### config.mk
export PLATFORM = ihp-sg13g2
export DESIGN_NAME = issue_queue_dpi
export DESIGN_NICKNAME = d
export VERILOG_FILES = /design/src/rtl/issue_queue_dpi.sv
export SDC_FILE = /design/constraint.sdc
export NUM_CORES = 2
export LEC_CHECK = 0
export BUFFER_PORTS_ARGS = -buffer_cell sg13g2_buf_2
export CORE_MARGIN = 18
export CORE_UTILIZATION = 35
export CTS_CLUSTER_DIAMETER = 150
export DETAILED_ROUTE_END_ITERATION = 6
export PLACE_DENSITY_LB_ADDON = 0.25
export SLEW_MARGIN = 10
export SYNTH_ARGS = -nofsm -noshare
export SYNTH_HDL_FRONTEND = slang
export SYNTH_SLANG_ARGS = --single-unit
### constraint.sdc
create_clock -name clk -period 27.8 [get_ports clk]
set_input_delay 1.39 -clock clk [delete_from_list [all_inputs] [get_ports clk]]
set_output_delay 1.39 -clock clk [all_outputs]
set_load 0.05 [all_outputs]
### src/rtl/issue_queue_dpi.sv
// Issue queue in front of the DPI functional unit.
// One source operand per entry, tag wakeup from the writeback bus, and
// fixed lowest-index selection. Issued fields are registered onto the
// outputs that feed the DPI unit.
module issue_queue_dpi #(
  parameter int DEPTH = 4,
  parameter int PRN_W = 7,
  parameter int ID_W  = 5
) (
  input  logic                         clk,
  input  logic                         rst,
  input  logic                         disp_valid,
  output logic                         disp_ready,
  input  logic [31:0]                  disp_inst,
  input  logic [63:0]                  disp_pc,
  input  logic [PRN_W-1:0]             disp_src_prn,
  input  logic                         disp_src_rdy,
  input  logic [63:0]                  disp_src_data,
  input  logic [PRN_W-1:0]             disp_dst_prn,
  input  logic [ID_W-1:0]              disp_inst_id,
  input  logic                         wb_valid,
  input  logic [PRN_W-1:0]             wb_prn,
  input  logic [63:0]                  wb_data,
  input  logic                         flush,
  input  logic                         fu_ready,
  output logic                         inst_valid,
  output logic [31:0]                  inst,
  output logic [63:0]                  pc,
  output logic [63:0]                  op0,
  output logic [PRN_W-1:0]             out_prn,
  output logic [ID_W-1:0]              inst_id,
  output logic [$clog2(DEPTH+1)-1:0]   count
);

  localparam int CNT_W = $clog2(DEPTH+1);
  localparam int IDX_W = $clog2(DEPTH);

  // Entry storage
  logic             valid_reg    [DEPTH];
  logic [31:0]      inst_reg     [DEPTH];
  logic [63:0]      pc_reg       [DEPTH];
  logic [PRN_W-1:0] src_prn_reg  [DEPTH];
  logic             src_rdy_reg  [DEPTH];
  logic [63:0]      src_data_reg [DEPTH];
  logic [PRN_W-1:0] dst_prn_reg  [DEPTH];
  logic [ID_W-1:0]  inst_id_reg  [DEPTH];

  logic [CNT_W-1:0] count_reg;
  logic             inst_valid_reg;
  logic [31:0]      inst_out_reg;
  logic [63:0]      pc_out_reg;
  logic [63:0]      op0_out_reg;
  logic [PRN_W-1:0] prn_out_reg;
  logic [ID_W-1:0]  id_out_reg;

  logic [DEPTH-1:0] eligible;
  logic [DEPTH-1:0] free_vec;
  logic             iss_any;
  logic [IDX_W-1:0] iss_idx;
  logic             free_any;
  logic [IDX_W-1:0] free_idx;
  logic             do_issue;
  logic             do_disp;
  logic             disp_bypass;

  // Eligibility and freeness come only from registered state, so anything
  // written on this edge waits at least one cycle before it can issue.
  generate
    for (genvar gi = 0; gi < DEPTH; gi++) begin : g_flags
      assign eligible[gi] = valid_reg[gi] & src_rdy_reg[gi];
      assign free_vec[gi] = ~valid_reg[gi];
    end
  endgenerate

  // Lowest-index eligible entry (issue select) and lowest-index free entry
  always_comb begin
    iss_any  = 1'b0;
    iss_idx  = '0;
    free_any = 1'b0;
    free_idx = '0;
    for (int i = DEPTH - 1; i >= 0; i--) begin
      if (eligible[i]) begin
        iss_any = 1'b1;
        iss_idx = IDX_W'(i);
      end
      if (free_vec[i]) begin
        free_any = 1'b1;
        free_idx = IDX_W'(i);
      end
    end
  end

  assign disp_ready  = (count_reg < CNT_W'(DEPTH));
  assign do_disp     = disp_valid & disp_ready & free_any & ~flush;
  assign do_issue    = fu_ready & iss_any & ~flush;
  assign disp_bypass = ~disp_src_rdy & wb_valid & (wb_prn == disp_src_prn);

  // Per-entry update: flush clears, issue frees, dispatch loads, wakeup captures
  generate
    for (genvar gi = 0; gi < DEPTH; gi++) begin : g_entry
      always_ff @(posedge clk or posedge rst) begin
        if (rst) begin
          valid_reg[gi]    <= 1'b0;
          inst_reg[gi]     <= '0;
          pc_reg[gi]       <= '0;
          src_prn_reg[gi]  <= '0;
          src_rdy_reg[gi]  <= 1'b0;
          src_data_reg[gi] <= '0;
          dst_prn_reg[gi]  <= '0;
          inst_id_reg[gi]  <= '0;
        end else if (flush) begin
          valid_reg[gi] <= 1'b0;
        end else begin
          // An issued entry is valid, so it can never also be the free slot.
          if (do_issue && iss_idx == IDX_W'(gi)) begin
            valid_reg[gi] <= 1'b0;
          end
          if (do_disp && free_idx == IDX_W'(gi)) begin
            valid_reg[gi]    <= 1'b1;
            inst_reg[gi]     <= disp_inst;
            pc_reg[gi]       <= disp_pc;
            src_prn_reg[gi]  <= disp_src_prn;
            src_rdy_reg[gi]  <= disp_src_rdy | disp_bypass;
            src_data_reg[gi] <= disp_bypass ? wb_data : disp_src_data;
            dst_prn_reg[gi]  <= disp_dst_prn;
            inst_id_reg[gi]  <= disp_inst_id;
          end else if (valid_reg[gi] && !src_rdy_reg[gi] && wb_valid &&
                       src_prn_reg[gi] == wb_prn) begin
            src_rdy_reg[gi]  <= 1'b1;
            src_data_reg[gi] <= wb_data;
          end
        end
      end
    end
  endgenerate

  // Occupancy counter: +1 on dispatch, -1 on issue, cleared by flush
  always_ff @(posedge clk or posedge rst) begin
    if (rst) begin
      count_reg <= '0;
    end else if (flush) begin
      count_reg <= '0;
    end else if (do_disp && !do_issue) begin
      count_reg <= count_reg + CNT_W'(1);
    end else if (do_issue && !do_disp) begin
      count_reg <= count_reg - CNT_W'(1);
    end
  end

  // Issue output register: payload holds between issues, valid pulses
  always_ff @(posedge clk or posedge rst) begin
    if (rst) begin
      inst_valid_reg <= 1'b0;
      inst_out_reg   <= '0;
      pc_out_reg     <= '0;
      op0_out_reg    <= '0;
      prn_out_reg    <= '0;
      id_out_reg     <= '0;
    end else begin
      inst_valid_reg <= do_issue;
      if (do_issue) begin
        inst_out_reg <= inst_reg[iss_idx];
        pc_out_reg   <= pc_reg[iss_idx];
        op0_out_reg  <= src_data_reg[iss_idx];
        prn_out_reg  <= dst_prn_reg[iss_idx];
        id_out_reg   <= inst_id_reg[iss_idx];
      end
    end
  end

  assign inst_valid = inst_valid_reg;
  assign inst       = inst_out_reg;
  assign pc         = pc_out_reg;
  assign op0        = op0_out_reg;
  assign out_prn    = prn_out_reg;
  assign inst_id    = id_out_reg;
  assign count      = count_reg;

endmodule

Word-level counts from Yosys, hierarchy flattened:

Cells that the tools add are included.

* add/sub/neg operators: 2
* magnitude comparators: 2
* equality and inequality tests: 11
* multiplexer cells: 63
* bitwise operators: 15
* reductions and logical operators: 47

Operators by type and width (count)
* 64-bit 2-to-1 mux: 13
* 64-bit binary-select mux with 2-bit select: 2
* 32-bit binary-select mux with 2-bit select: 1
* 32-bit 2-to-1 mux: 2
* 7-bit equality test: 5
* 1-bit 2-to-1 mux: 28
* 1-bit logical AND: 22
* 2-bit 2-to-1 mux: 8
* 2-bit AND reduction: 8
* 3-bit nonzero test: 5
* 7-bit binary-select mux with 2-bit select: 1
* 7-bit 2-to-1 mux: 2
* 1-bit AND: 11
* 5-bit binary-select mux with 2-bit select: 1
* 5-bit 2-to-1 mux: 2
* 3-bit 2-to-1 mux: 3
* 2-bit equality test, second input constant: 4
* 2-bit nonzero test: 4
* 1-bit zero test: 6
* 2-bit by 1-bit equality test with 1-bit output, second input constant: 2
* 2-bit zero test: 2
* 3-bit by 1-bit adder with 3-bit output, second input constant: 1
* 3-bit greater-or-equal comparator, second input constant: 1
* 3-bit < comparator, second input constant: 1
* 4 further kinds: 5

* register bits: 900
* word-level logic and storage cells: 179

Logic depth before layout (Yosys ltp):

* depth in word-level cells: 11
* depth in mapped cells: 10
* gate-level depth less buffers: 5

Worst setup path after synthesis:

Ideal clock, no wire load.

* path kind: input -> register
* start point: input wb_prn[6]
* end point: register src_data_reg[100] (netlist bit)
* library setup time: 0.138 ns
* data arrival time: 2.297 ns
* data required time: 27.662 ns
* path slack: 25.366 ns
* stages on the path: 8
* buffers on the path: 3
* cells stage by stage: buf_16 xor2_1 nor4_1 nand4_1 and2_1 buf_8 buf_8 a221oi_1

* cells in the longest elaborated chain, start to end: 4
* elaborated cells on any way between the ends: 8
* classes of those cells: eq/ne: 2; mux: 2; bitwise: 1; reduce/logical: 3

RTL lines
* start: declaration: RTL line 22 `input logic [PRN_W-1:0] wb_prn,`
* 7-bit equality test (on tied branches): RTL line 96, 128
* 1-bit AND or 1-bit logical AND (tied branches): RTL line 96, 127
* 64-bit 2-to-1 mux or 2-bit nonzero test (tied branches)
* 64-bit 2-to-1 mux or 2-bit AND reduction (tied branches)
* end signal: indexed assignment: RTL line 124 `src_data_reg[gi] <= disp_bypass ? wb_data : disp_src_data;`
* end signal: indexed assignment: RTL line 130 `src_data_reg[gi] <= wb_data;`
* end: declaration: RTL line 44 `logic [63:0] src_data_reg [DEPTH];`

Parallel ways exist; a longest one is shown, timed or not.
A chain may end at the register's enable or synchronous reset.

Worst setup path after layout:

* start point: input wb_prn[6]
* end point: register src_data_reg[1] (netlist bit)

Same word-level chain as after synthesis.

==> results.md <==
* Pwr Total at 4.48 mW
* Yosys warnings at 1
* Post_cts resized at 0
* Vias at roughly 30000
* Critical Path End: src_data_reg[1]
* Slowest cell delay on critical path at 0.53 ns
* Hold_ws at 0.293 ns
* Pwr/cell area at 51.5 nW/um2
* Max reg flops at 320
* Mean post-synth cell area at 21.0 um2
* Syn nets at between 3000 and 4000
* Failing checks: fanout limit
* Core area at ~210000 um2
* Yosys top cell area share at 58.7%
* Area of the die at 249000 um2
* Total track usage at 8.75%
* Critical path arrival at 4.47 ns
* Max Freq at 0.238 GHz
* Startpoint types: primary input
* Leakage at 8530 nW
* Final Setup Violations at 0
* Placed instance area at 78900 um2
* CTS clock-pin slew for the worst setup and hold paths at 0.02 ns
* Slew HR at 59.8%
* 1st-iter DRT viols at 1425
* CP Class: primary input to flip-flop
* ANT nets after route at 0
* Cell count after synthesis at 3584
* Setup crit start: wb_prn[6]
* CTS tree: built
* Maxcap violations at 0
* Die H at around 500 um
* DRT Wirelength at 171000 um
* Path category of the worst min-delay check: flip-flop to flip-flop
* Wire length per cell at 38.7 um
* DR vias/cell at 6.72
* Leading area contributor after synthesis: dfrbpq_1
* Post-DP HPWL at 133000 um
* DRC at 0
* Tapcells at 0
* Max-fanout violation count at 1
* Share of cells above drive strength 1 at 16.7%
* Initial Utilization at 35.2%
* Postcts setup bufs at 0
* Initial antenna violation count at 2
* Mux share of post-synthesis cell area at 11.1%
* XOR/XNOR Fraction of Synth Area at 0.696%
* Slew @ Worst Pin at 1.01 ns
* CTS Hold Bufs at 0
* VDD IR max at between 0.9 and 1 mV
* Compound-Gate Fraction of Synth Area at 13.2%
* Worst hold start: op0[21]
* First-pass GRT wire length at between 200000 and 300000 um
* # clock sinks at 900
* Reg2Reg Setup Slack at 24.65 ns
* Critical-path top delay cell: o21ai_1
* CP top delay family: buffers and inverters
* Largest family of logic cells by synthesized area: compound AO/OA/AOI/OAI gates
* Critical Path RT at 28.06 ns
* Yosys reg bits at 900
* Design area at 87000 um2
* Setup crit end kind: flip-flop
* R2R Path End: op0[20]
* Root buffer cell: buf_16
* Pin count of the biggest net entering global routing at 17
* Tmin final at between 4 and 5 ns
* Cts bufs inserted at 163
* Drt pass-1 iters at 5
* Post-synthesis sequential area ratio at 58.7%
* CP bufs+invs at 7
* Row cnt at between 100 and 150
* ANT cells at 0
* Placer's final routability congestion estimate at about 0.53
* Total grt overflow at 0
* Number of cells in the finished layout apart from fillers at 4429
* Worst path cell trace: buf_2 > xnor2_1 > nand4_1 > o21ai_1 > buf_1 > buf_1 > buf_1 > buf_1 > buf_1 > buf_1 > nor2_2 > a221oi_1
* Worst r2r src: valid_reg[1]
* Max-slew violation total from the final report at 0
* Worst-skew pair later-pin latency at around 0.42 ns
* I/O Pins at about 430
* Clock Skew at 0.0128 ns
* Final #Nets at 4670
* Most frequent cells in the layout: dfrbpq_1 (900), buf_1 (550), mux2_1 (460)
* Dpl cells at 4248
* Most common cell after layout, fill and taps aside: dfrbpq_1
* RSZ-0062 raised after global routing: no
* Layout area overhead at 15.8%
* H-Tree Depth at 5
* Critical path depth in cells at 12
* Critical Path Most Common Cell: buf_1
* Post-synthesis simple-gate area fraction at 8.04%
* Tcrit/Tclk final at 15.1%
* Outcome: complete, but fails checks
* Port buffer count at 433
* Post-synthesis cell area at 75100 um2
* Critical Path Fanout Max at 8
* Setup TNS at 0 ns
* Longest Clk Path Bufs at 4
* Yosys cell types at 35
* Synth top area cells: dfrbpq_1 (59%), mux2_1 (11%), a221oi_1 (5.8%)
* Vias in the first global route at 32857
* Fin. Hold Viols at 0
* Die W at 499 um
* Worst Reg-to-Reg Cells at 12
==> metrics by stage <==
| step | util [%] | setup WS, ns |
|---|---|---|
| 4_1_cts | 40.8 | 23.66 |
| 5_1_grt | 40.8 | 23.36 |
| 6_report | 40.8 | 23.59 |
| 3_3_place_gp | 37.0 | 23.24 |
| 3_5_place_dp | 37.0 | 23.14 |
| 2_1_floorplan | - | 11.13 |
==> worst reg2reg max path, stage by stage, from the launching register on <==
cell      delay [ns]
dfrbpq_1        0.24
and2_1          0.12
or2_1           0.12
o21ai_1         0.70
buf_1           0.38
buf_1           0.29
buf_1           0.23
buf_1           0.22
buf_1           0.19
buf_1           0.17
buf_1           0.18
a21oi_1         0.10
a22oi_1         0.08
==> worst min-delay path by stage <==
stage,to,depth (start not counted),slack (ns)
2_1_floorplan,src_data_reg[100],2,0.27
3_3_place_gp,src_data_reg[65],2,0.28
3_5_place_dp,src_data_reg[80],2,0.29
4_1_cts,src_data_reg[80],2,0.29
5_1_grt,pc[62],2,0.30
6_report,op0[21],2,0.29
==> cell type report <==
type	count	area, um2
clock buffer	180	8120
clock inverter	1	5.44
fill	12657	126000
inverter	374	2040
multi-input combinational	1991	24800
sequential	900	44100
timing repair buffer	983	7920
==> synth_stat cells (all sizes together) <==
cell type	n
nand2	9
or3	1
and4	6
mux2	460
and2	244
nand4	9
a22oi	242
nand3	201
a21o	1
nor2	133
o21ai	137
buf	319
and3	1
dfrbpq	900
or2	4
inv	374
nand3b	1
nor2b	5
nor3	6
nor4	9
a221oi	300
nand2b	4
a21oi	182
xnor2	16
xor2	20
==> cells by family (layout without fill, tap and decap cells) <==
logic type,after synthesis,count (layout)
AND/OR/NAND/NOR,633,633
XOR/XNOR,36,36
buffers and inverters,693,1538
multiplexers,460,460
flip-flops,900,900
AO/OA/AOI/OAI,862,862
==> power breakdown <==
part,total (mW),switching (mW),internal (mW)
clock,1.38,0.435,0.936
sequential,2.41,0.138,2.28
combinational,0.683,0.409,0.273
total,4.48,0.982,3.49
==> layer usage <==
layer,routed length [um],track usage (%),vias up
Metal1,-,-,15209
Metal2,84500,19.6,14192
Metal3,84500,15.6,360
Metal4,2290,0.0331,8
Metal5,55,0,-
No activity file was read; power rests on OpenSTA's default activity.
